===== src/rtl/fetch_unit.sv =====
// fetch_unit: instruction-fetch stage of the five-stage MIPS core.
// Holds the PC, drives the instruction memory address and loads the IF/ID
// pipeline register. Redirects from the ID stage (jr, jal, taken beq) take
// effect with one branch delay slot and no squash.
// Optional feature: define FETCH_ALIGN_CHECK_EN to halt on a misaligned PC.
module fetch_unit #(
    parameter logic [31:0] PC_RESET       = 32'h0000_3000,
    parameter int          IM_DEPTH_WORDS = 4096
) (
    input  logic        clk,
    input  logic        reset_n,
    input  logic        stall,
    input  logic        id_isJr,
    input  logic        id_isJal,
    input  logic        id_isBranch,
    input  logic        id_br_taken,
    input  logic [15:0] id_imm,
    input  logic [25:0] id_ins_index,
    input  logic [31:0] id_rs_val,
    output logic [31:0] im_addr,
    input  logic [31:0] im_rdata,
    output logic [31:0] ifid_ins,
    output logic [31:0] ifid_pc,
    output logic        ifid_valid,
    output logic        halted,
    output logic [1:0]  halt_cause
);

    typedef enum logic {
        RUN  = 1'b0,
        HALT = 1'b1
    } fetchState_t;

    // One past the last legal fetch address, kept 33 bits wide so the
    // upper bound never wraps.
    localparam logic [32:0] IM_END = {1'b0, PC_RESET} + 33'(IM_DEPTH_WORDS) * 33'd4;

    fetchState_t r_state;
    fetchState_t w_nextState;
    logic [31:0] r_pc;
    logic [31:0] r_ifidIns;
    logic [31:0] r_ifidPc;
    logic        r_ifidValid;
    logic [1:0]  r_haltCause;

    logic [31:0] w_nextPc;
    logic [31:0] w_nextIns;
    logic [31:0] w_nextIfidPc;
    logic        w_nextValid;
    logic [1:0]  w_nextCause;

    logic [31:0] w_ifidPcPlus4;
    logic [31:0] w_brOffset;
    logic [31:0] w_targetPc;
    logic        w_outOfRange;
    logic        w_misaligned;
    logic        w_haltFetch;

    assign w_ifidPcPlus4 = r_ifidPc + 32'd4;
    assign w_brOffset    = {{14{id_imm[15]}}, id_imm, 2'b00};
    assign w_outOfRange  = ({1'b0, r_pc} < {1'b0, PC_RESET}) || ({1'b0, r_pc} >= IM_END);

`ifdef FETCH_ALIGN_CHECK_EN
    assign w_misaligned = (r_pc[1:0] != 2'b00);
`else
    assign w_misaligned = 1'b0;
`endif

    assign w_haltFetch = w_outOfRange | w_misaligned;

    // Pick the next PC; ID-stage redirects only count for a real IF/ID instruction.
    always_comb begin
        w_targetPc = r_pc + 32'd4;
        if (r_ifidValid) begin
            if (id_isJr) begin
                w_targetPc = id_rs_val;
            end else if (id_isJal) begin
                w_targetPc = {w_ifidPcPlus4[31:28], id_ins_index, 2'b00};
            end else if (id_isBranch && id_br_taken) begin
                w_targetPc = w_ifidPcPlus4 + w_brOffset;
            end
        end
    end

    // Next-state and next-register values for the RUN/HALT controller.
    always_comb begin
        w_nextState  = r_state;
        w_nextPc     = r_pc;
        w_nextIns    = r_ifidIns;
        w_nextIfidPc = r_ifidPc;
        w_nextValid  = r_ifidValid;
        w_nextCause  = r_haltCause;
        case (r_state)
            RUN: begin
                if (!stall) begin
                    if (w_haltFetch) begin
                        w_nextIns   = 32'd0;
                        w_nextValid = 1'b0;
                        w_nextCause = {w_misaligned, w_outOfRange};
                        w_nextState = HALT;
                    end else begin
                        w_nextIns    = im_rdata;
                        w_nextIfidPc = r_pc;
                        w_nextValid  = 1'b1;
                        w_nextPc     = w_targetPc;
                    end
                end
            end
            HALT: begin
                w_nextIns   = 32'd0;
                w_nextValid = 1'b0;
            end
            default: begin
                w_nextState = RUN;
            end
        endcase
    end

    // State and pipeline registers with synchronous active-low reset.
    always_ff @(posedge clk) begin
        if (!reset_n) begin
            r_state     <= RUN;
            r_pc        <= PC_RESET;
            r_ifidIns   <= 32'd0;
            r_ifidPc    <= 32'd0;
            r_ifidValid <= 1'b0;
            r_haltCause <= 2'b00;
        end else begin
            r_state     <= w_nextState;
            r_pc        <= w_nextPc;
            r_ifidIns   <= w_nextIns;
            r_ifidPc    <= w_nextIfidPc;
            r_ifidValid <= w_nextValid;
            r_haltCause <= w_nextCause;
        end
    end

    assign im_addr    = r_pc;
    assign ifid_ins   = r_ifidIns;
    assign ifid_pc    = r_ifidPc;
    assign ifid_valid = r_ifidValid;
    assign halted     = (r_state == HALT);
    assign halt_cause = r_haltCause;

endmodule


===== config.mk =====
export PLATFORM = ihp-sg13g2
export DESIGN_NAME = fetch_unit
export DESIGN_NICKNAME = d
export VERILOG_FILES = /design/src/rtl/fetch_unit.sv
export SDC_FILE = /design/constraint.sdc
export NUM_CORES = 1
export LEC_CHECK = 0
export ABC_CLOCK_PERIOD_IN_PS = 5000
export BUFFER_PORTS_ARGS = -buffer_cell sg13g2_buf_4
export CAP_MARGIN = 10
export CORE_AREA = 35 35 261 264
export CTS_CLUSTER_SIZE = 4
export DETAILED_ROUTE_END_ITERATION = 8
export DIE_AREA = 0 0 296 299
export HOLD_SLACK_MARGIN = 0.15
export SLEW_MARGIN = 10
export SYNTH_ARGS = -nofsm -noshare
export SYNTH_HDL_FRONTEND = slang
export SYNTH_SLANG_ARGS = --single-unit

===== constraint.sdc =====
create_clock -name clk -period 5 [get_ports clk]
set_input_delay 1 -clock clk [delete_from_list [all_inputs] [get_ports clk]]
set_output_delay 1 -clock clk [all_outputs]
set_load 0.02 [all_outputs]

# After elaboration in Yosys (flattened, before gate mapping)
# Index checks and enable logic that the tools add are counted.
# totals
regBits	99
input_bits	113
out_inout_bits	100
wordCells	32
# classes
n_addsub	3
n_lt_le_gt_ge	2
eq_ne	1
muxes	13
n_bitwise	3
reduce_logical	4
# ops
op	n
$mux W32	6
$add A32 B3 Y32 const B	2
$pmux W32 S2	1
$add A32 B32 Y32	1
$ge A32 B15 Y1 const B	1
$lt A32 B14 Y1 const B	1
$reduce_and A3 Y1	2
$mux W1	5
$not A1 Y1	3
$ne A2 B2 Y1 const B	1
$pmux W1 S2	1
$logic_and A1 B1 Y1	1
$logic_or A1 B1 Y1	1

# Longest topological paths before layout
# Gate-level depths: netlist of the first run.
# depth
depth_word	6
mapped_depth	16
mapped_depth_nobuf	11

# Least setup slack after synthesis of the first run
# No wires, ideal clock.
# synth_path
path_kind	input to register
start	input port id_imm[1]
end	register r_pc[29] (netlist: im_addr[29])
setup_time_ns	0.138
t_arrival_ns	2.686
required_ns	4.862
slack_ns	2.176
cell_stages	15
cell_sequence	buf_2 o21ai_1 a221oi_1 buf_2 a21oi_1 nor4_1 a221oi_1 o21ai_1 buf_4 o21ai_1 nand4_1 buf_4 a221oi_1 or3_1 a221oi_1
# synth_via
elab_chain_cells	5
# synth_lines
item	line	text
from (decl)	17	input logic [15:0] id_imm,
$add A32 B32 Y32	80	w_targetPc = w_ifidPcPlus4 + w_brOffset;
$mux W32	79	end else if (id_isBranch && id_br_taken) begin
$mux W32	77	end else if (id_isJal) begin
$mux W32	75	if (id_isJr) begin
$mux W32	74	if (r_ifidValid) begin
to (signal assigned)	130	r_pc <= w_nextPc;
to (decl)	40	logic [31:0] r_pc;
# No other way between the ends.
# A chain may end at the register's enable or synchronous reset.

# Final worst setup path of the first run
# layout_path
start	input port id_imm[2]
end	register r_pc[29] (netlist: im_addr[29])
# The elaborated chain is that of the path after synthesis.

==> results of run 1 <==
[state kept, by name, indices dropped and copies added, names as in the netlist]
name        cells
halt_cause      1
halted          1
ifid_ins       32
ifid_pc        32
ifid_valid      1
im_addr        32
[routing by layer]
| layer | part of all wire, % | vias up | global-route usage, % |
|---|---|---|---|
| Metal2 | 51 | 4229 | 16.8 |
| Metal4 | 4.1 | 12 | 0 |
| Metal1 | - | 4595 | - |
| Metal5 | 0.12 | - | 0 |
| Metal3 | 45 | 319 | 11.3 |
[layout make-up]
| type | count | area, um2 |
|---|---|---|
| clock buffer | 17 | 749 |
| clock inverter | 13 | 70.8 |
| fill | 3277 | 31000 |
| inverter | 42 | 229 |
| multi-input combinational | 890 | 8950 |
| sequential | 99 | 4850 |
| tie | 100 | 726 |
| timing repair buffer | 300 | 3710 |
[metrics by stage]
| step | std cells | utilization (%) | power (mW) | setup slack (ns) | cell area, um2 |
|---|---|---|---|---|---|
| 3_5_place_dp | 1431 | 36.7 | 2.84 | 1.35 | 18500 |
| 3_3_place_gp | 1431 | 36.7 | 2.82 | 1.47 | 18500 |
| 2_1_floorplan | 1258 | - | 2.24 | 2.18 | 15800 |
| 4_1_cts | 1461 | 38.3 | 3.61 | 1.66 | 19300 |
| 6_report | 1461 | 38.3 | 3.58 | 1.58 | 19300 |
| 5_1_grt | 1461 | 38.3 | 3.78 | 1.40 | 19300 |
[cell usage in the layout (no fill, tap or decap), types with 11 or more instances in the layout]
master / count
buf_16: 16
inv_1: 55
nand2b_1: 22
and3_1: 13
tiehi: 99
buf_1: 89
nor3_1: 36
buf_4: 211
nor4_1: 16
o21ai_1: 95
nand4_1: 32
a21o_1: 16
nand3b_1: 11
dfrbpq_1: 99
nand3_1: 39
a21oi_1: 91
xnor2_1: 60
a22oi_1: 65
nor2b_1: 17
and2_1: 50
nand2_1: 108
a221oi_1: 28
nor2_1: 113
mux2_1: 16
xor2_1: 21
[logic make-up after synthesis]
logic type	share of synthesized area, %
buffers and inverters	8.75
XOR/XNOR	7.77
AND/OR/NAND/NOR	29.5
other	0.0959
multiplexers	1.92
flip-flops	32.0
AO/OA/AOI/OAI	19.9
[report_power, final]
group,internal [mW],switching [mW]
registers,1.36,0.144
logic,0.521,0.793
clock network,0.487,0.273
total,2.36,1.21
[critical path, stage by stage]
cell,delay [ns]
buf_4,0.08
a21oi_1,0.06
a221oi_1,0.36
a21oi_1,0.18
nor4_1,0.38
a221oi_1,0.28
o21ai_1,0.45
o21ai_1,0.21
nand4_1,0.16
a221oi_1,0.11
or3_1,0.17
a221oi_1,0.12
[final timing paths]
kind | start | to | slack [ns] | depth (start not counted)
setup / recovery | id_imm[2] | im_addr[29] | 1.58 | 12
setup reg to reg | ifid_pc[5] | im_addr[29] | 1.76 | 12
hold reg to reg | ifid_pc[19] | ifid_pc[19] | 0.30 | 1
hold / removal | ifid_pc[19] | ifid_pc[19] | 0.30 | 1
==> flow_summary.toml, run 1 <==
[clock_tree]
clock_sinks = 99
cts-root-buf = "buf_8"
cts_buffers = 17
clkSlewWorstSetupHoldPaths_ns = 0.03
clkLatencyLatePin_ns = 0.31
cts_hold_buf = 0
ctsResizeCount = 0
cts_tree = "done"
h-tree-depth = 4
cts_setup_buffers = 0
cts_buffer_depth = 2

[placement]
gp_congestion = 0.568
port-buffer-count = 211
place_hpwl_um = 40400

[yosys]
netlist_instances = 1160
ys.flop_type = "dfrbpq_1"
synthTopCellsByCount = "113 x nor2_1, 108 x nand2_1, 99 x buf_1, 99 x dfrbpq_1, 95 x o21ai_1"
yosysUniqueCellTypes = 37
syn_area_um2 = 15100
syn_area_per_cell_um2 = 13.0
yosys_register_bits = 99
yosysTopAreaCell = "dfrbpq_1"
post-synth-top-count-cell = "nor2_1"
synth-seq-area-share_pct = 32.0
ys_warn_count = 1
synth.area.top_cells = "dfrbpq_1 32%, xnor2_1 5.8%, o21ai_1 5.7%"
yosys.area.top_type_share_pct = 32.0

[floorplan]
die_area_um2 = 88500
core_um2 = 50300
die_x_um = 296
start_util_pct = 30.1
die_h_um = 299
nWellTaps = 0
boundaryPins = 213
rows = 59

[global_routing]
grt_pass1_wl_um = 69100
grt_pass1_vias = 8921
grt_overflow = 0
grt_usage_pct = 6.90
antenna_found_initial = 0
grt_max_degree = 17

[critical_path]
start_kind = "primary input"
cp_max_fo = 7
critPathArrivalTime_ns = 3.57
critical_path_class = "in -> reg"
cp.required_ns = 5.15
endpoint_kind = "flop"

[timing]
fin_crit_sh_pct = 68.4
slew_headroom_pct = 77.5
finalHoldViolCount = 0
tightest_slew_ns = 0.565
rsz0062_at_grt = "no"
fin_crit_ns = 3.42
fmax_mhz = 293
tns_ns = 0
drv_fanout = 1
fin_skew_ns = 0.00849
setup_viol = 0
drv_slew = 0
hold_ws_ns = 0.297

[finish]
drive_above_1_share_pct = 16.3
n_antenna_cell = 0
area_growth_pct = 27.4
nNetsFinal = 1563

[pwr]
leakagePower_nw = 2040
peakVddDrop_uv = 2980
power_density_nw_per_um2 = 185

[drt]
drt-wirelength-per-cell_um = 32.9
wl_metal4_um = 1960
ant_nets = 0
drc = 0
dr.pass1.iters = 5
vias = 9155
drt-metal2-wl_um = 24300
via_per_inst = 6.27
wl_um = 48100
dr_wl_metal3_um = 21800
drtIter0Drc = 746

[status]
status = "finished, violations left"
violations = "fanout limit"

[job]
cap_violations = 0

[worst_hold_path]
min_path_type = "reg -> reg"
Power figures use the tool's default switching activity.
==> run 2, diff against run 1 <==
--- a/config.mk
+++ b/config.mk
@@ -5,13 +5,14 @@
 export SDC_FILE = /design/constraint.sdc
 export NUM_CORES = 1
 export LEC_CHECK = 0
-export ABC_CLOCK_PERIOD_IN_PS = 5000
+export ABC_AREA = 1
+export ABC_CLOCK_PERIOD_IN_PS = 3200
 export BUFFER_PORTS_ARGS = -buffer_cell sg13g2_buf_4
 export CAP_MARGIN = 10
-export CORE_AREA = 35 35 261 264
+export CORE_AREA = 35 35 243 246
 export CTS_CLUSTER_SIZE = 4
 export DETAILED_ROUTE_END_ITERATION = 8
-export DIE_AREA = 0 0 296 299
+export DIE_AREA = 0 0 278 281
 export HOLD_SLACK_MARGIN = 0.15
 export SLEW_MARGIN = 10
 export SYNTH_ARGS = -nofsm -noshare
==> constraint.sdc (replaced) <==
create_clock -name clk -period 3.2 [get_ports clk]
set_input_delay 0.64 -clock clk [delete_from_list [all_inputs] [get_ports clk]]
set_output_delay 0.64 -clock clk [all_outputs]
set_load 0.02 [all_outputs]
==> run 2 against run 1 <==
  * The flow still finishes with violations (fanout limit)
  * Highest routed layer is now Metal4
  * Combinational power rose by 14%
  * Register-to-register slack got worse by 1.7 ns
  * Final area is 5.9% lower
  * Via count decreased by 14%
  * Die area fell by 12%
  * Clock skew down 0.0016 ns
==> flow_summary.toml, run 2 <==
[timing]
fmax_mhz = 321
finalHoldViolCount = 0
tightest_slew_ns = 0.450
fin_skew_ns = 0.00693
slew_headroom_pct = 82.1
tns_ns = 0
setup_viol = 0
fin_crit_sh_pct = 97.5
drv_slew = 0
rsz0062_at_grt = "yes"
hold_ws_ns = 0.302
fin_crit_ns = 3.12
drv_fanout = 1

[yosys]
netlist_instances = 1012
yosys.area.top_type_share_pct = 38.1
post-synth-top-count-cell = "nand2_1"
ys.flop_type = "dfrbpq_1"
synthTopCellsByCount = "178 x nand2_1, 130 x inv_1, 128 x a21oi_1"
yosys_register_bits = 99
yosysUniqueCellTypes = 31
synth.area.top_cells = "dfrbpq_1 38%, nand2_1 10%, a21oi_1 9.1%"
yosysTopAreaCell = "dfrbpq_1"
syn_area_per_cell_um2 = 12.6
synth-seq-area-share_pct = 38.1
syn_area_um2 = 12700
ys_warn_count = 1

[pwr]
leakagePower_nw = 1670
finalPower_mw = 4.77
power_density_nw_per_um2 = 263
peakVddDrop_uv = 5880

[global_routing]
grt_usage_pct = 6.74
grt_max_degree = 17
antenna_found_initial = 0
grt_pass1_wl_um = 58200
grt_pass1_vias = 7625
grt_overflow = 0

[drt]
drtIter0Drc = 404
via_per_inst = 5.47
drt-wirelength-per-cell_um = 28.9
drc = 0
vias = 7867
ant_nets = 0
dr.pass1.iters = 4
wl_um = 41600

[critical_path]
cp.required_ns = 3.38
worst_r2r_startpoint = "im_addr[3]"
worst-path-buf-inv = 9
cp_max_fo = 3
slowest_delay_ns = 0.19
critPathArrivalTime_ns = 3.30
startpoint = "im_addr[3]"
endpoint_kind = "flop"
crit_family = "simple AND/OR/NAND/NOR gates"
slowest_stage = "dfrbpq_1"
cp_common_cell = "inv_1"
critical_path_class = "reg -> reg"
start_kind = "flop"

[placement]
dp.cells = 1375
gp_congestion = 0.583
place_hpwl_um = 35000
port-buffer-count = 211

[floorplan]
die_area_um2 = 78100
boundaryPins = 213
nWellTaps = 0
core_um2 = 43200
rows = 55
die_x_um = 278
start_util_pct = 29.5
die_h_um = 281

[finish]
final_core_util_pct = 42.0
nNetsFinal = 1540
drive_above_1_share_pct = 21.9
final_common_cell = "buf_4"
fin_cells = 1438
n_antenna_cell = 0
area_growth_pct = 42.4
mostFrequentLayoutCells = "211 x buf_4, 159 x nand2_1, 140 x inv_1"

[status]
status = "finished, violations left"
violations = "fanout limit"

[clock_tree]
cts-root-buf = "buf_8"
clkLatencyLatePin_ns = 0.30
clkSlewWorstSetupHoldPaths_ns = 0.03
cts_tree = "done"
clock_sinks = 99
cts_buffer_depth = 2
h-tree-depth = 4
cts_hold_buf = 0
cts_buffers = 17

[worst_hold_path]
min_path_type = "reg -> reg"
worstHoldStart = "halt_cause[0]"

[job]
cap_violations = 0
[run 2: cell types whose count changed after synthesis, sizes merged, moves of 16 or more]
cell / before / now
and2: 50 / 3
a21oi: 92 / 130
xor2: 21 / 5
nand2: 109 / 194
a22oi: 65 / 22
a221oi: 28 / 7
nand4: 32 / 11
buf: 127 / 49
inv: 42 / 132
o21ai: 95 / 74
nor2: 114 / 97
mux2: 16 / 0
[run 2: where the power goes]
| group | switching, mW | internal, mW | total, mW |
|---|---|---|---|
| Combinational | 0.897 | 0.591 | 1.49 |
| Sequential | 0.128 | 1.98 | 2.11 |
| Clock | 0.409 | 0.761 | 1.17 |
[run 2: logic make-up (layout without fill, tap and decap cells)]
group	count (synthesis)	after routing	share of synthesized area (%)
buf+inv	181	509	8.50
other cells	2	100	0.114
xor+xnor	66	66	7.52
simple gates	422	422	27.6
flops	99	99	38.1
compound gates	242	242	18.2
[run 2: cell type report]
type | instances | area, um2
Fill cell | 2764 | 25100
Timing Repair Buffer | 347 | 4060
Tie cell | 100 | 726
Inverter | 132 | 728
Clock inverter | 13 | 70.8
Clock buffer | 17 | 749
Multi-Input combinational cell | 730 | 6950
Sequential cell | 99 | 4850
[run 2: per-stage QoR]
step                setup WS, ns  instance area, um2
detailed placement       -0.0777               16900
finish                    0.0806               18100
CTS                      0.00321               17800
global route              -0.304               18100
global placement         -0.0394               16900
floorplan                  0.177               13500
[run 2: worst min-delay path, delay by kind of cell, from the launching register on]
family,cells,cell delay [ns]
AO/OA/AOI/OAI,1,0.05
buffers and inverters,1,0.03
flip-flops,1,0.18
[run 2: path summary, 6_finish.rpt]
path	endpoint	slack [ns]	depth (start not counted)
max	im_addr[31]	0.08	32
min	halt_cause[0]	0.30	2
max reg2reg	im_addr[31]	0.08	32
min reg2reg	halt_cause[0]	0.30	2
[run 2: what timing repair did]
action / CTS / global route
endpoints found under the setup margin: 2 / 10
pin swaps: 8 / 38
endpoints found under the hold margin: 0 / 0
gates resized for setup: 2 / 44
setup buffers: 8 / 28
[run 2: per-layer routing]
metal,global-route usage [%],up-vias,wire (um)
Metal1,-,4120,-
Metal2,15.5,3544,20800
Metal3,11.5,203,19200
Metal4,0.307,0,1630
Metal5,0,-,0
==> run 3, diff against run 2 <==
--- a/config.mk
+++ b/config.mk
@@ -14,6 +14,7 @@
 export DETAILED_ROUTE_END_ITERATION = 8
 export DIE_AREA = 0 0 278 281
 export HOLD_SLACK_MARGIN = 0.15
+export PLACE_DENSITY_LB_ADDON = 0.12
 export SLEW_MARGIN = 10
 export SYNTH_ARGS = -nofsm -noshare
 export SYNTH_HDL_FRONTEND = slang
==> run 3 against run 2 <==
  * The flow still finishes with violations (fanout limit)
  * Final area up 0.58%
  * Hold slack about the same
  * Core utilization grew 0.24 points
  * Maximum frequency grew 0.55%
  * Final cell count is 1.3% higher
  * Sequential power is essentially flat
  * Sequential share of layout area down 0.16 points
  * Clock skew is 0.00066 ns lower
  * Global-route usage rose by 0.18 points
  * Register-to-register slack improved by 0.02 ns
  * Critical path depth rose by 1
  * Clock-buffer cell count unchanged
  * Critical endpoint unchanged
  * Largest cell class unchanged
  * Largest power group unchanged
  * Highest routed layer unchanged
==> flow_summary.toml, run 3 (same netlist as run 2, synthesis figures left out) <==
[status]
status = "finished, violations left"
violations = "fanout limit"

[timing]
rsz0062_at_grt = "yes"
tns_ns = 0
tightest_slew_ns = 0.419
drv_fanout = 1
finalHoldViolCount = 0
fin_crit_sh_pct = 96.9
fin_crit_ns = 3.10
slew_headroom_pct = 83.3
drv_slew = 0
fmax_mhz = 322
fin_skew_ns = 0.00627
setup_viol = 0

[finish]
final_core_util_pct = 42.2
final_common_cell = "buf_4"
drive_above_1_share_pct = 21.4
nNetsFinal = 1558
stdcell_area_um2 = 18200
area_growth_pct = 43.2
fin_cells = 1456
n_antenna_cell = 0
mostFrequentLayoutCells = "212 x buf_4, 158 x nand2_1, 145 x buf_1"

[clock_tree]
h-tree-depth = 4
cts_buffers = 17
cts_buffer_depth = 2
cts_hold_buf = 0
clkLatencyLatePin_ns = 0.31
cts-root-buf = "buf_8"
cts_tree = "done"
clock_sinks = 99
clkSlewWorstSetupHoldPaths_ns = 0.03

[critical_path]
r2r_end = "im_addr[31]"
r2r_cells = 33
start_kind = "flop"
cp_common_cell = "inv_1"
cp_max_fo = 3
endpoint_kind = "flop"
reg2reg_slack_ns = 0.1
critPathArrivalTime_ns = 3.28
worst_r2r_startpoint = "im_addr[3]"
cp.required_ns = 3.38
slowest_delay_ns = 0.20
critical_path_class = "reg -> reg"
slowest_stage = "dfrbpq_1"

[job]
cap_violations = 0

[floorplan]
rows = 55
start_util_pct = 29.5
core_um2 = 43200
die_h_um = 281
boundaryPins = 213
die_x_um = 278
die_area_um2 = 78100
nWellTaps = 0

[drt]
drtIter0Drc = 292
wl_um = 41700
drt-wirelength-per-cell_um = 28.6
drc = 0
vias = 7648
dr.pass1.iters = 4
via_per_inst = 5.25
ant_nets = 0

[global_routing]
antenna_found_initial = 0
grt_pass1_wl_um = 59800
grt_pass1_vias = 8039
grt_usage_pct = 6.93
grt_max_degree = 17
grt_overflow = 0

[placement]
place_hpwl_um = 35200
port-buffer-count = 211
dp.cells = 1385
gp_congestion = 0.571
placed_area_um2 = 17000

[worst_hold_path]
hold-path-endpoint = "ifid_pc[0]"
holdPathStages = 2
min_path_type = "reg -> reg"
worstHoldStart = "ifid_pc[0]"

[pwr]
power_density_nw_per_um2 = 263
leakagePower_nw = 1640
finalPower_mw = 4.79
peakVddDrop_uv = 8000
run 3: changes by cell type in the layout (fill, tap and decap cells not counted), moves of 2 or more:
cell	change
a21oi_1	+2
a21oi_2	-2
buf_1	+16
nor2_1	+3
nor2_2	-3
nor2b_1	-3
nor2b_2	+3
nor3_1	+2
nor3_2	-2
run 3: cell type report:
type / count / area (um2)
Fill cell: 2880 / 25000
Multi-Input combinational cell: 730 / 6910
Sequential cell: 99 / 4850
Timing Repair Buffer: 365 / 4200
Clock buffer: 17 / 749
Inverter: 132 / 728
Tie cell: 100 / 726
Clock inverter: 13 / 70.8
run 3: routing by layer:
metal / global-route usage (%) / wire length [um] / part of all wire [%] / vias to the layer above
Metal3: 11.9 / 19500 / 47 / 124
Metal5: 0 / 0 / 0 / -
Metal1: - / - / - / 4159
Metal4: 0 / 1010 / 2.4 / 0
Metal2: 16.2 / 21200 / 51 / 3365
run 3: worst max path at each step:
| stage | start | endpoint | slack [ns] | cells past startpoint |
|---|---|---|---|---|
| 6_report | im_addr[3] | im_addr[31] | 0.1 | 33 |
| 5_1_grt | ifid_pc[2] | im_addr[31] | -0.27 | 33 |
| 4_1_cts | ifid_pc[2] | im_addr[31] | -0.008 | 33 |
| 3_5_place_dp | id_imm[0] | im_addr[31] | -0.17 | 36 |
| 3_3_place_gp | id_imm[0] | im_addr[31] | -0.16 | 36 |
| 2_1_floorplan | ifid_pc[2] | im_addr[31] | 0.18 | 33 |
run 3: power breakdown:
| part | internal, mW | total, mW | switching, mW |
|---|---|---|---|
| logic | 0.600 | 1.50 | 0.903 |
| clock network | 0.762 | 1.19 | 0.428 |
| registers | 1.98 | 2.10 | 0.118 |
run 3: worst max-delay path: cells and delay by family, from the launching register on:
family / cells / cell delay (ns)
AO/OA/AOI/OAI: 2 / 0.22
flip-flops: 1 / 0.20
AND/OR/NAND/NOR: 20 / 1.85
XOR/XNOR: 1 / 0.10
buffers and inverters: 10 / 0.60
run 3: timing repair:
item,CTS,global route
hold endpoints to repair,0,0
resized for setup,7,37
pin swaps,16,38
setup endpoints to repair,3,12
setup buffers,25,23
run 3: per-stage QoR:
stage,hold slack (ns),setup WS (ns)
6_report,0.303,0.0977
5_1_grt,0.325,-0.269
4_1_cts,0.311,-0.00780
3_5_place_dp,0.301,-0.173
3_3_place_gp,0.296,-0.158
2_1_floorplan,0.334,0.177
